File: config.mk
export PLATFORM = asap7
export DESIGN_NAME = quadrature_sampler
export DESIGN_NICKNAME = d
export VERILOG_FILES = /design/src/rtl/quadrature_sampler.sv
export SDC_FILE = /design/constraint.sdc
export NUM_CORES = 1
export LEC_CHECK = 0
export BUFFER_PORTS_ARGS = -buffer_cell BUFx2_ASAP7_75t_R
export CAP_MARGIN = 20
export CORE_MARGIN = 0.5
export CORE_UTILIZATION = 35
export CORNER = WC
export CTS_CLUSTER_DIAMETER = 50
export DETAILED_ROUTE_END_ITERATION = 10
export GPL_ROUTABILITY_DRIVEN = 0
export HOLD_SLACK_MARGIN = 2.0
export PLACE_DENSITY = 0.59
export SYNTH_ARGS = -nofsm -noshare
export SYNTH_HDL_FRONTEND = slang
export SYNTH_SLANG_ARGS = --single-unit
File: constraint.sdc
# times in ps, capacitances in fF
create_clock -name clk -period 1730 [get_ports clk]
set_input_delay 173 -clock clk [delete_from_list [all_inputs] [get_ports clk]]
set_output_delay 173 -clock clk [all_outputs]
set_load 3 [all_outputs]
File: src/rtl/quadrature_sampler.sv
// Periodic position/velocity sampler for a quadrature encoder counter.
// Emits a saturated signed delta on a valid/ready port and sequences encoder zeroing.
module quadrature_sampler #(
   parameter int PERIOD = 1000,
   parameter int DW     = 16
) (
   input  logic          clk,
   input  logic          reset,
   input  logic          enable,
   input  logic          zero_req,
   input  logic [31:0]   count,
   input  logic          dir,
   output logic          enc_reset,
   output logic          s_valid,
   input  logic          s_ready,
   output logic [31:0]   s_pos,
   output logic [DW-1:0] s_delta,
   output logic          s_dir,
   output logic          s_sat,
   output logic [7:0]    overrun_cnt
);

   localparam int TW = $clog2(PERIOD);
   localparam logic [TW-1:0] LAST = TW'(PERIOD - 1);
   localparam logic signed [31:0] DMAX = 32'sh7FFF_FFFF >>> (32 - DW);
   localparam logic signed [31:0] DMIN = ~DMAX;

   typedef enum logic [1:0] {
      IDLE  = 2'd0,
      COUNT = 2'd1,
      ZERO  = 2'd2
   } state_t;

   state_t         state_r;
   logic [TW-1:0]  timer_r;
   logic [31:0]    ref_r;
   logic           zero_pend_r;

   logic           accept_s;
   logic           tick_s;
   logic           zero_go_s;
   logic [31:0]    ref_eff_s;
   logic [DW:0]    sat_res_s;

   // Modular 32-bit difference read as signed, clamped to DW bits; MSB flags clamping.
   function automatic logic [DW:0] sat_delta(input logic [31:0] diff);
      logic signed [31:0] d;
      logic [DW:0]        r;
      d = signed'(diff);
      if (d > DMAX) begin
         r = {1'b1, DMAX[DW-1:0]};
      end else if (d < DMIN) begin
         r = {1'b1, DMIN[DW-1:0]};
      end else begin
         r = {1'b0, diff[DW-1:0]};
      end
      return r;
   endfunction

   // Handshake, tick and zero decode plus the delta against the effective reference.
   always_comb begin
      accept_s  = s_valid & s_ready;
      tick_s    = (state_r == COUNT) && (timer_r == LAST);
      zero_go_s = zero_pend_r && (state_r != ZERO);
      ref_eff_s = accept_s ? s_pos : ref_r;
      sat_res_s = sat_delta(count - ref_eff_s);
   end

   // Sequencer, capture registers and overrun accounting.
   always_ff @(posedge clk or negedge reset) begin
      if (!reset) begin
         state_r     <= IDLE;
         timer_r     <= '0;
         ref_r       <= 32'd0;
         zero_pend_r <= 1'b0;
         enc_reset   <= 1'b0;
         s_valid     <= 1'b0;
         s_pos       <= 32'd0;
         s_delta     <= '0;
         s_dir       <= 1'b0;
         s_sat       <= 1'b0;
         overrun_cnt <= 8'd0;
      end else begin
         enc_reset <= 1'b0;
         if (zero_go_s) begin
            // Zero beats a coincident tick; a held sample is dropped without counting.
            state_r     <= ZERO;
            timer_r     <= '0;
            enc_reset   <= 1'b1;
            ref_r       <= 32'd0;
            s_valid     <= 1'b0;
            zero_pend_r <= zero_req;
         end else begin
            if (zero_req) begin
               zero_pend_r <= 1'b1;
            end else begin
               zero_pend_r <= zero_pend_r;
            end
            case (state_r)
               IDLE: begin
                  timer_r <= '0;
                  state_r <= enable ? COUNT : IDLE;
               end
               COUNT: begin
                  if (!enable) begin
                     state_r <= IDLE;
                     timer_r <= '0;
                  end else if (timer_r == LAST) begin
                     timer_r <= '0;
                  end else begin
                     timer_r <= timer_r + TW'(1);
                  end
               end
               ZERO: begin
                  timer_r <= '0;
                  state_r <= enable ? COUNT : IDLE;
               end
               default: begin
                  timer_r <= '0;
                  state_r <= IDLE;
               end
            endcase
            if (tick_s) begin
               s_pos   <= count;
               s_dir   <= dir;
               s_delta <= sat_res_s[DW-1:0];
               s_sat   <= sat_res_s[DW];
               s_valid <= 1'b1;
               if (accept_s) begin
                  ref_r <= s_pos;
               end else begin
                  ref_r <= ref_r;
               end
               if (s_valid && !s_ready && (overrun_cnt != 8'd255)) begin
                  overrun_cnt <= overrun_cnt + 8'd1;
               end else begin
                  overrun_cnt <= overrun_cnt;
               end
            end else if (accept_s) begin
               ref_r   <= s_pos;
               s_valid <= 1'b0;
            end else begin
               ref_r   <= ref_r;
               s_valid <= s_valid;
            end
         end
      end
   end

endmodule

# --- Word-level counts from Yosys, hierarchy flattened ---
# Cells that the tools add are included.
word_totals:
  rom_bits: 0
  mem_bits_rw: 0
  in_bits: 38
  latchBits: 0
  elab_cells: 53
  mem_count: 0
  reg_bits: 105
  output_inout_bits: 60
op_classes:
  mul: 0
  addsub: 3
  div: 0
  eq_ne: 6
  order_cmp: 2
  n_mux: 18
  n_shift: 0
  reduce_logical: 11
  bitwise_logic: 2
ops:
  columns: ["cell", "n"]
  rows:
  - ["32-bit two-way mux", 2]
  - ["10-bit two-way mux", 4]
  - ["17-bit two-way mux", 2]
  - ["32-bit by 16-bit > comparator with 1-bit output, second input constant", 1]
  - ["32-bit by 16-bit < comparator with 1-bit output, second input constant", 1]
  - ["32-bit subtractor", 1]
  - ["10-bit by 1-bit adder with 10-bit output, second input constant", 1]
  - ["10-bit equality test, second input constant", 1]
  - ["8-bit by 1-bit adder with 8-bit output, second input constant", 1]
  - ["8-bit != test, second input constant", 1]
  - ["1-bit two-way mux", 7]
  - ["1-bit logical AND", 4]
  - ["2-bit two-way mux", 2]
  - ["2-bit one-hot mux with 2 select lines", 1]
  - ["3-bit != test, second input constant", 1]
  - ["3-bit AND reduction", 1]
  - ["3-bit nonzero test", 1]
  - ["2-bit by 1-bit equality test with 1-bit output, second input constant", 1]
  - ["2-bit equality test, second input constant", 1]
  - ["2-bit zero test", 1]
  - ["2-bit != test, second input constant", 1]
  - ["2-bit AND reduction", 1]
  - ["2-bit nonzero test", 1]
  - ["2-bit OR reduction", 1]
  - ["3 further kinds", 3]

# --- Depth between registers and ports, before layout ---
# Gate-level depths: netlist (run 1).
logic_depth:
  ltp_word: 6
  ltp_mapped: 19
  mapped_depth_nobuf: 15

# --- Worst setup path before layout (run 1) ---
# Ideal clock, no wire load.
synth_path:
  kind: "in2reg"
  from: "input port s_ready"
  to: "register s_delta[1]"
  cell_stages: 19
  slack_ps: 703.2
  t_required_ps: 1690.1
  t_arrival_ps: 986.9
  path_buffers: 5
  setup_ps: 39.9
  cell_sequence: "BUFx2 -> NAND2x1 -> BUFx2 -> BUFx2 -> AO21x1 -> BUFx2 -> FAx1 -> OR5x1 -> AO31x2 -> OAI21x1 -> AO221x1 -> AO21x1 -> XNOR2x2 -> AND4x1 -> AND4x1 -> AO31x2 -> BUFx2 -> NAND2x1 -> AOI22x1"
synth_via:
  elab_chain_cells: 6
  word_cells_on_any_way: 7
  classes_between: "add/sub: 1; order compare: 2; mux: 3; bitwise: 1"
synth_lines:
  columns: ["element", "line", "rtl"]
  rows:
  - ["start: declaration", "15", "input logic s_ready,"]
  - ["1-bit bitwise AND (*)", "62", "accept_s = s_valid & s_ready;"]
  - ["32-bit two-way mux (*)", null, null]
  - ["32-bit subtractor (*)", "66", "sat_res_s = sat_delta(count - ref_eff_s);"]
  - ["32-bit by 16-bit < comparator with 1-bit output", "52", "end else if (d < DMIN) begin"]
  - ["17-bit two-way mux", "52", null]
  - ["17-bit two-way mux (*)", "50", "if (d > DMAX) begin"]
  - ["end signal: assignment", "126", "s_delta <= sat_res_s[DW-1:0];"]
  - ["end: declaration", "17", "output logic [DW-1:0] s_delta,"]
# Mark *: on every way between the ends. The rest lies on a longest branch, timed or not.
# A chain may end at the register's enable or synchronous reset.

# --- Worst setup path in the final report (run 1) ---
layout_path:
  from: "register s_valid"
  to: "register s_delta[2]"
layout_via:
  elab_chain_cells: 6
  word_cells_on_any_way: 7
  classes_between: "add/sub: 1; order compare: 2; mux: 3; bitwise: 1"
layout_lines:
  columns: ["element", "line", "rtl"]
  rows:
  - ["start: declaration", "14", "output logic s_valid,"]
  - ["start signal: assignment", "144", "s_valid <= s_valid;"]
  - ["1-bit bitwise AND (*)", "62", null]
  - ["32-bit two-way mux (*)", null, null]
  - ["32-bit subtractor (*)", "66", null]
  - ["32-bit by 16-bit < comparator with 1-bit output", "52", null]
  - ["17-bit two-way mux", "52", null]
  - ["17-bit two-way mux (*)", "50", null]
# Marks and branches as above.

==> qor.csv, run 1 <==
metric;value;unit
outcome;finished, final reports clean;
hold_sp;s_delta[9]$_DFFE_PN0P_;
first-pass GRT wire length;4711;um
hold_ws;83.54;ps
Row Count;70;
hold buffer count at CTS;0;
post-synth cell types;43;
Seq cells post-synth;105;
worst setup margin;480.1;ps
clk root buf;BUFx4;
skew final;9.855;ps
share of layout cells above drive strength 1;32.88;%
vias;10100;
largest net degree at the start of global routing;68;
slew margin rel.;20.26;%
Synth area leaders;DFFASRHQNx1 32%, AO21x1 6.5%, AND4x1 5.4%, OA211x2 5.2%, AND2x2 4.9%;
CTS max path bufs;2;
Vert. Die Dim;19.94;um
sequential area share after synthesis;31.70;%
Clock Pin Slew Worst Setup and Hold Paths;51;ps
max-slew violations;0;
Worst-Skew Late Latency;106;ps
Mean Syn Cell Area;0.1246;um2
crit path kind;reg -> reg;
total setup buffers inserted after CTS;0;
Post-Route Setup TNS;0;ps
Finish-stage setup viols;0;
worst vdd ir;0.3388;mV
Leakage;1512;nW
pre-CTS setup slack;497.3;ps
post-synthesis instance total;1008;
Critical Path RT;1806;ps
worst reg-to-reg path cell count;15;
yosys warns;1;
r2r endpoint;s_delta[2]$_DFFE_PN0P_;
gr usage total;9.487;%
fin crit period;1250;ps
CTS tree;done;
Die W;19.94;um
Async SR Flop Fraction;100.0;%
Fin. Hold Viols;0;
Synth Cell Area;125.6;um2
Sink Count;105;
IO Port Bufs;97;
crit path capture type;flip-flop;
FF+latch area;39.80;um2
Top FF cell, synth;DFFASRHQNx1;
Final HPWL DP;2322;um
post-CTS resize count;0;
commonest non-fill, non-tap cell in the layout;INVx1;
most frequent cells in the layout;127 x INVx1, 105 x DFFASRHQNx1, 105 x TIEHIx1, 101 x BUFx2, 93 x AO21x1;
Nets;1211;
Pwr Total;0.00009944;W
gr ovfl total;0;
CTS Buf Count;9;
hold path cells;1;
DRC violations left;0;
DR iter-0 viols;265;
core area;357.2;um2
# fillers;1857;
Worst Max-Slew Pin Slew;255.2;ps
startpoint types;flip-flop;
FF-to-FF Start;s_valid$_DFFE_PN0P_;
drt wl/cell;2.338;um
vias in the first global route;8859;
RSZ-0062 raised after global routing;false;
Routed Antenna Nets;0;
Final period util;72.25;%
drt pass-1 iters;4;
data arrival time of the worst path;1326;ps
post-layout util;39.13;%
area growth from synthesis to layout;11.32;%
H-tree Lvls;3;
ant diodes;0;
Synth area leader;DFFASRHQNx1;
final wirelength;3079;um
area of the multi-input gates;75.68;um2
drt via density;7.670;
f_max;800.1;MHz
r2r setup slk;480;ps
MaxCap Viol Count;0;
Hold EP;s_delta[9]$_DFFE_PN0P_;
Starting Density;35.16;%
CP Max Fanout;59;
I/O pin cnt;98;
Die ar.;397.6;um2
power per cell area;711.4;nW/um2
HP Class;reg -> reg;
Yosys top cell area share;31.70;%
-- logic make-up (layout without fill, tap and decap cells) --
family | count (synthesis) | in the layout | share of synthesized area [%]
fa+ha+maj | 26 | 26 | 2.775
compound gates | 235 | 235 | 21.64
flops | 105 | 105 | 31.70
buf+inv | 188 | 253 | 8.000
simple gates | 411 | 411 | 30.48
xor+xnor | 42 | 42 | 5.376
other cells | 1 | 105 | 0.03483
-- sequential cells by signal, indices dropped and copies added, names as in the netlist --
name,flops
s_sat,1
state_r,2
enc_reset,1
timer_r,10
ref_r,32
zero_pend_r,1
s_delta,16
overrun_cnt,8
s_valid,1
s_dir,1
s_pos,32
-- synthesized netlist by cell type, types with 3 or more instances --
| cell type | instances |
|---|---|
| OR2x2 | 36 |
| AND2x2 | 70 |
| OA21x2 | 15 |
| AOI211x1 | 7 |
| OA211x2 | 56 |
| INVx1 | 129 |
| DFFASRHQNx1 | 105 |
| OR5x1 | 6 |
| AO21x1 | 93 |
| AOI21x1 | 13 |
| OA31x2 | 3 |
| AND4x1 | 66 |
| NAND2x1 | 37 |
| AO221x1 | 8 |
| OAI21x1 | 8 |
| XOR2x2 | 17 |
| BUFx2 | 52 |
| XNOR2x2 | 24 |
| AOI22x1 | 12 |
| BUFx3 | 4 |
| NOR2x1 | 61 |
| NOR3x1 | 3 |
| OR4x1 | 53 |
| AND3x1 | 46 |
| AO31x2 | 4 |
| AO32x1 | 3 |
| MAJx2 | 25 |
| AO211x2 | 4 |
| OR3x1 | 30 |
-- metrics by stage --
stage | area [um2] | instances
after detailed placement | 137.9 | 1301
final | 139.8 | 1317
after global routing | 139.8 | 1317
after floorplan | 130.1 | 1112
after global placement | 137.9 | 1301
after CTS | 139.8 | 1317
-- metal layers --
layer  up-vias  GRT usage [%]  wire [um]
M5           0          2.126         73
M1        3776              -          -
M3         508          20.63       1636
M6           0              0          0
M2        5729          21.39       1166
M7           -              0          0
M4          88          1.717        203
-- where the power goes --
group / internal (W) / switching (W)
Combinational: 0.0000113 / 0.0000181
Sequential: 0.0000351 / 0.00000109
Clock: 0.0000112 / 0.0000213
-- worst max-delay path, stage by stage (launching register included) --
cell         delay [ps]
DFFASRHQNx1          90
BUFx3               102
INVx4               109
NAND2x1             119
BUFx2               127
AOI211x1             97
OR3x1                66
OA31x2               46
OA211x2              57
OA211x2              58
XOR2x2               55
AND4x1               47
AND4x1               48
AO31x2               83
AND4x1               62
OR3x1                27
-- worst max-delay path by stage --
| stage | from | end | slack (ps) | depth (start not counted) |
|---|---|---|---|---|
| global placement | s_valid$_DFFE_PN0P_ | s_delta[3]$_DFFE_PN0P_ | 506 | 15 |
| global route | s_valid$_DFFE_PN0P_ | s_delta[2]$_DFFE_PN0P_ | 423 | 15 |
| CTS | s_valid$_DFFE_PN0P_ | s_delta[3]$_DFFE_PN0P_ | 487 | 15 |
| detailed placement | s_valid$_DFFE_PN0P_ | s_delta[3]$_DFFE_PN0P_ | 497 | 15 |
| floorplan | s_ready | s_delta[1]$_DFFE_PN0P_ | 703 | 19 |
| finish | s_valid$_DFFE_PN0P_ | s_delta[2]$_DFFE_PN0P_ | 480 | 15 |
-- layout make-up --
type                            instances  area share, %
Clock inverter                          5         0.5423
Sequential cell                       105          28.47
Timing Repair Buffer                  106          5.642
Clock buffer                           11         0.8344
Tie cell                              105          3.285
Inverter                              131          4.161
Tap cell                              140          2.920
Multi-Input combinational cell        714          54.14
Note: power is estimated with default switching activity, not from simulation.
==> run 2, diff against run 1 <==
--- a/config.mk
+++ b/config.mk
@@ -5,6 +5,7 @@
 export SDC_FILE = /design/constraint.sdc
 export NUM_CORES = 1
 export LEC_CHECK = 0
+export ABC_AREA = 1
 export BUFFER_PORTS_ARGS = -buffer_cell BUFx2_ASAP7_75t_R
 export CAP_MARGIN = 20
 export CORE_MARGIN = 0.5
@@ -14,7 +15,7 @@
 export DETAILED_ROUTE_END_ITERATION = 10
 export GPL_ROUTABILITY_DRIVEN = 0
 export HOLD_SLACK_MARGIN = 2.0
-export PLACE_DENSITY = 0.59
+export PLACE_DENSITY = 0.58
 export SYNTH_ARGS = -nofsm -noshare
 export SYNTH_HDL_FRONTEND = slang
 export SYNTH_SLANG_ARGS = --single-unit
==> constraint.sdc (replaced) <==
# times in ps, capacitances in fF
create_clock -name clk -period 1170 [get_ports clk]
set_input_delay 117 -clock clk [delete_from_list [all_inputs] [get_ports clk]]
set_output_delay 117 -clock clk [all_outputs]
set_load 3 [all_outputs]
==> run 2 against run 1 <==
  * The flow now finishes with violations (max-slew violations)
  * Sequential power grew 69%
  * Register-to-register slack worse by 380 ps
  * Via count is 9.0% higher
  * Combinational power rose by 100%
  * Fmax grew 17%
==> qor.csv, run 2 <==
metric;value;unit
outcome;finished with violations;
failing checks;max-slew violations;
Sink Count;105;
gr ovfl total;0;
most common cell in the netlist;INVx1;
critical path's largest stage delay;118;ps
post-CTS resize count;0;
FF+latch area;39.80;um2
Worst-Skew Late Latency;113;ps
Pwr Total;0.0001775;W
Psw;0.00008271;W
Synth Cell Area;153.1;um2
M4 WL post-DR;219;um
Mean Syn Cell Area;0.1214;um2
CP Max Fanout;55;
Compound-Gate Fraction of Synth Area;28.20;%
post-synthesis adder-cell area fraction;0.3047;%
Top FF cell, synth;DFFASRHQNx1;
max-slew violations;10;
power per cell area;1055;nW/um2
Row Count;77;
ant diodes;0;
sequential area share after synthesis;25.99;%
HP Class;in -> reg;
Routed Antenna Nets;0;
Final period util;91.68;%
Net Sw Frac;46.60;%
# fillers;2275;
CP most frequent cell;AOI21x1;
M2 wire length;1388;um
commonest non-fill, non-tap cell in the layout;INVx1;
post-synth cell types;31;
skew final;11.83;ps
total setup buffers inserted after CTS;0;
CTS Buf Count;9;
Final HPWL DP;2845;um
Leakage;1611;nW
critical path, cell by cell;BUFx6f -> NOR2x2 -> NAND2x1 -> NAND2x2 -> FAx1 -> INVx1 -> NAND3x1 -> AOI21x1 -> AOI21x1 -> OAI21x1 -> AOI21x1 -> XOR2x2 -> NOR2x1 -> NAND2x1 -> NOR2x1 -> AOI21x1 -> NOR2x2 -> AOI21x1;
DR WL M3;1771;um
Logic pwr share;35.3;%
startpoint types;flip-flop;
Critical Path RT;1249;ps
P_int;0.00009316;W
CP delay by family, top;simple AND/OR/NAND/NOR gates;
Post-Route Setup TNS;0;ps
I/O pin cnt;98;
DRC violations left;0;
slowest CP cell;DFFASRHQNx1;
Seq cells post-synth;105;
gr usage total;9.015;%
Design Area, Final;168.2;um2
MaxCap Viol Count;0;
vias;11010;
Die ar.;480.4;um2
area of the multi-input gates;98.37;um2
H-tree Lvls;3;
post-route insts no fill;1606;
most frequent cells in the layout;220 x INVx1, 206 x AOI21x1, 162 x NOR2x1, 127 x OAI21x1, 125 x NAND2x1;
Cell Count Post-Placement;1589;
clk root buf;BUFx4;
crit path kind;reg -> reg;
CP bufs+invs;2;
crit path capture type;flip-flop;
vias in the first global route;10280;
Yosys top cell area share;25.99;%
Finish-stage setup viols;0;
area growth from synthesis to layout;9.835;%
worst vdd ir;0.5494;mV
core area;433.3;um2
CTS tree;done;
Clock Pin Slew Worst Setup and Hold Paths;60;ps
Die W;21.92;um
clock power share;30.0;%
drt wl/cell;2.147;um
slew margin rel.;-1.344;%
Synth area leader;DFFASRHQNx1;
RSZ-0062 raised after global routing;false;
xor/xnor share of the synthesized area;3.142;%
DR iter-0 viols;131;
largest family of logic cells by synthesized area;simple AND/OR/NAND/NOR gates;
Largest regs;ref_r: 32 flops, s_pos: 32 flops, s_delta: 16 flops;
CTS max path bufs;2;
drt via density;6.857;
top cells by count, synth;220 x INVx1, 206 x AOI21x1, 162 x NOR2x1;
f_max;932.3;MHz
Nets;1486;
Starting Density;35.34;%
Fin. Hold Viols;0;
yosys warns;1;
drt pass-1 iters;3;
fin crit period;1073;ps
largest net degree at the start of global routing;67;
IO Port Bufs;97;
Async SR Flop Fraction;100.0;%
data arrival time of the worst path;1152;ps
share of layout cells above drive strength 1;15.43;%
post-synthesis instance total;1261;
simple logic cell fraction of the synthesized area;32.59;%
r2r setup slk;97;ps
Cell Area, Placed;165.5;um2
final wirelength;3448;um
Worst Max-Slew Pin Slew;324.3;ps
Seq pwr share;34.7;%
Synth area leaders;DFFASRHQNx1 26%, AOI21x1 16%, OAI21x1 9.7%, NOR2x1 9.3%, NAND3x1 7.4%;
first-pass GRT wire length;5458;um
Vert. Die Dim;21.92;um
run 2: kinds of logic after synthesis:
| kind of cell | after synthesis |
|---|---|
| AOI/OAI and AO/OA | 382 |
| DFF | 105 |
| xor gates and xnor gates | 30 |
| and+or+nand+nor | 479 |
| other | 1 |
| adders and majority gates | 3 |
| buffers and inverters | 261 |
run 2: worst paths after layout:
path / start / end / depth (start not counted)
worst max-delay path: s_valid$_DFFE_PN0P_ / s_delta[12]$_DFFE_PN0P_ / 18
worst min-delay path: zero_req / zero_pend_r$_DFFE_PN0P_ / 2
worst max register to register: s_valid$_DFFE_PN0P_ / s_delta[12]$_DFFE_PN0P_ / 18
worst min register to register: timer_r[1]$_DFF_PN0_ / timer_r[1]$_DFF_PN0_ / 2
max in group asynchronous: reset / s_pos[7]$_DFFE_PN0P_ / 3
min in group asynchronous: reset / s_pos[23]$_DFFE_PN0P_ / 2
run 2: repair_timing:
action / 4_1_cts / 5_1_grt
hold endpoints to repair: 0 / 1
hold buffers: 0 / 1
setup endpoints to repair: 0 / 0
run 2: power groups by stage:
stage               clock network, W  logic (W)  registers, W
CTS                        0.0000543  0.0000634     0.0000617
finish                     0.0000532  0.0000626     0.0000616
global placement                   0  0.0000632     0.0000634
detailed placement                 0  0.0000633     0.0000635
global route               0.0000571  0.0000666     0.0000619
floorplan                          0  0.0000508     0.0000629
run 2: through the flow:
stage               util, %  hold WS [ps]  setup WS (ps)
global route          38.81         7.814          70.48
detailed placement    38.18         102.3          133.5
global placement      38.18         98.36          154.9
CTS                   38.80         10.32          124.6
finish                38.81         18.92          97.36
floorplan                 -         88.75          332.7
run 2: routing by layer:
layer	part of all wire, %	GRT usage [%]
M2	40	21.54
M3	51	18.58
M4	6.4	1.938
M5	2.0	1.765
M6	0	0
M7	0	0
run 2: area by class of cell:
class / instances / share of cell area [%]
Clock inverter: 7 / 1.032
Clock buffer: 9 / 0.5461
Timing Repair Buffer: 109 / 4.950
Inverter: 223 / 5.921
Tie cell: 105 / 2.731
Tap cell: 154 / 2.670
Multi-Input combinational cell: 894 / 58.49
Sequential cell: 105 / 23.67
==> run 3, diff against run 2 <==
--- a/config.mk
+++ b/config.mk
@@ -8,6 +8,8 @@
 export ABC_AREA = 1
 export BUFFER_PORTS_ARGS = -buffer_cell BUFx2_ASAP7_75t_R
 export CAP_MARGIN = 20
+export CELL_PAD_IN_SITES_DETAIL_PLACEMENT = 1
+export CELL_PAD_IN_SITES_GLOBAL_PLACEMENT = 1
 export CORE_MARGIN = 0.5
 export CORE_UTILIZATION = 35
 export CORNER = WC
@@ -15,7 +17,7 @@
 export DETAILED_ROUTE_END_ITERATION = 10
 export GPL_ROUTABILITY_DRIVEN = 0
 export HOLD_SLACK_MARGIN = 2.0
-export PLACE_DENSITY = 0.58
+export PLACE_DENSITY = 0.69
 export SYNTH_ARGS = -nofsm -noshare
 export SYNTH_HDL_FRONTEND = slang
 export SYNTH_SLANG_ARGS = --single-unit
==> run 3 against run 2 <==
  * The run now ends clean
  * Critical path depth did not move
  * Clock-buffer cell count did not move
  * Non-clock buffer count did not move
  * Total power rose by 0.61%
  * Cell area barely moved
  * Clock skew fell by 2.0 ps
  * Largest cell class unchanged
  * Highest routed layer unchanged
==> qor.csv, run 3 (synthesis gave the netlist of run 2 again) <==
metric;value;unit
drt pass-1 iters;4;
Psw;0.00008388;W
area growth from synthesis to layout;9.902;%
DR WL M3;1876;um
outcome;finished, final reports clean;
# fillers;2770;
CTS tree;done;
Final period util;86.82;%
IO Port Bufs;97;
startpoint types;flip-flop;
CP Max Fanout;42;
H-tree Lvls;3;
CTS max path bufs;2;
vias;11020;
Starting Density;35.34;%
post-CTS resize count;0;
Worst Max-Slew Pin Slew;239.6;ps
Critical Path RT;1251;ps
Setup crit start;s_valid$_DFFE_PN0P_;
core area;433.3;um2
M2 wire length;1532;um
Sink Count;105;
Finish-stage setup viols;0;
r2r endpoint;s_delta[6]$_DFFE_PN0P_;
Fin. Hold Viols;0;
P_int;0.00009307;W
Routed Antenna Nets;0;
M4 WL post-DR;172;um
ant diodes;0;
worst setup margin;154.3;ps
FF-to-FF Start;s_valid$_DFFE_PN0P_;
Final HPWL DP;2992;um
Net Sw Frac;46.98;%
MaxCap Viol Count;0;
DR iter-0 viols;157;
Post-Route Setup TNS;0;ps
commonest non-fill, non-tap cell in the layout;INVx1;
HP Class;in -> reg;
Vert. Die Dim;21.92;um
Die ar.;480.4;um2
f_max;984.5;MHz
hold buffer count at CTS;0;
Seq pwr share;34.5;%
most frequent cells in the layout;220 x INVx1, 206 x AOI21x1, 162 x NOR2x1, 127 x OAI21x1, 125 x NAND2x1;
final wirelength;3645;um
post-layout util;38.84;%
CTS Buf Count;9;
slowest CP cell;DFFASRHQNx1;
max-slew violations;0;
Nets;1486;
gr ovfl total;0;
RSZ-0062 raised after global routing;false;
vias in the first global route;10680;
worst setup path endpoint;s_delta[6]$_DFFE_PN0P_;
gr usage total;9.459;%
Row Count;77;
CP most frequent cell;AOI21x1;
worst vdd ir;0.5992;mV
largest net degree at the start of global routing;63;
total setup buffers inserted after CTS;0;
Logic pwr share;35.3;%
clock power share;30.2;%
Die W;21.92;um
I/O pin cnt;98;
Worst-Skew Late Latency;113;ps
share of layout cells above drive strength 1;15.43;%
power per cell area;1061;nW/um2
Leakage;1610;nW
worst reg-to-reg path cell count;18;
Clock Pin Slew Worst Setup and Hold Paths;57;ps
Design Area, Final;168.3;um2
Cell Area, Placed;165.5;um2
r2r setup slk;154;ps
Top Metal Used;M5;
clk root buf;BUFx4;
drt via density;6.863;
drt wl/cell;2.270;um
fin crit period;1016;ps
first-pass GRT wire length;5694;um
DRC violations left;0;
critical path, cell by cell;BUFx5 -> NOR2x2 -> NAND2x1 -> NAND2x2 -> FAx1 -> INVx1 -> NAND3x1 -> AOI21x1 -> AOI21x1 -> OAI21x1 -> AOI21x1 -> XOR2x2 -> NOR2x1 -> NAND2x1 -> NOR2x1 -> AOI21x1 -> NOR2x2 -> AOI21x1;
critical path's largest stage delay;114;ps
data arrival time of the worst path;1097;ps
crit path kind;reg -> reg;
crit path capture type;flip-flop;
Largest regs;ref_r: 32 flops, s_pos: 32 flops, s_delta: 16 flops;
pre-CTS setup slack;152.7;ps
slew margin rel.;25.14;%
skew final;9.799;ps
[run 3: metal layers]
| metal | global-route usage (%) | up-vias |
|---|---|---|
| M7 | 0 | - |
| M6 | 0 | 0 |
| M5 | 1.689 | 0 |
| M4 | 2.043 | 79 |
| M3 | 19.77 | 315 |
| M2 | 22.39 | 6318 |
| M1 | - | 4310 |
[run 3: how the worst min path moves through the flow]
stage                               startpoint                 endpoint  slack [ps]  depth (start not counted)
after floorplan                          reset      enc_reset$_DFF_PN0_          89                          0
after global placement    timer_r[1]$_DFF_PN0_     timer_r[1]$_DFF_PN0_          98                          2
after detailed placement  timer_r[1]$_DFF_PN0_     timer_r[1]$_DFF_PN0_          99                          2
after CTS                             zero_req  zero_pend_r$_DFFE_PN0P_          11                          2
after global routing                  zero_req  zero_pend_r$_DFFE_PN0P_           5                          2
final                                 zero_req  zero_pend_r$_DFFE_PN0P_          20                          2
[run 3: final cells by class]
class	count	area (um2)	area share, %
Clock buffer	9	0.9185	0.5458
Clock inverter	7	1.910	1.135
Inverter	223	9.958	5.917
Multi-Input combinational cell	894	98.37	58.45
Sequential cell	105	39.80	23.65
Tap cell	154	4.491	2.668
Tie cell	105	4.593	2.729
Timing Repair Buffer	109	8.252	4.903
[run 3: power by group through the flow]
stage	Clock [W]	Combinational, W	Sequential [W]
after floorplan	0	0.0000508	0.0000629
after global placement	0	0.0000633	0.0000634
after detailed placement	0	0.0000636	0.0000635
after CTS	0.0000554	0.0000639	0.0000617
after global routing	0.0000580	0.0000670	0.0000619
final	0.0000539	0.0000631	0.0000616
[run 3: critical path, delay by kind of cell, from the launching register on]
family	cells	cell delay, ps
AND/OR/NAND/NOR	8	363
AO/OA/AOI/OAI	6	225
adder cells (fa/ha/maj)	1	69
buffers and inverters	2	139
flip-flops	1	114
XOR/XNOR	1	44
[run 3: metrics by stage]
stage           power, W  instances  hold WS (ps)
6_report       0.0001786       1606         20.36
3_5_place_dp   0.0001271       1590         98.87
2_1_floorplan  0.0001137       1365         88.75
4_1_cts        0.0001809       1606         10.55
5_1_grt        0.0001870       1606         4.577
3_3_place_gp   0.0001267       1590         98.31
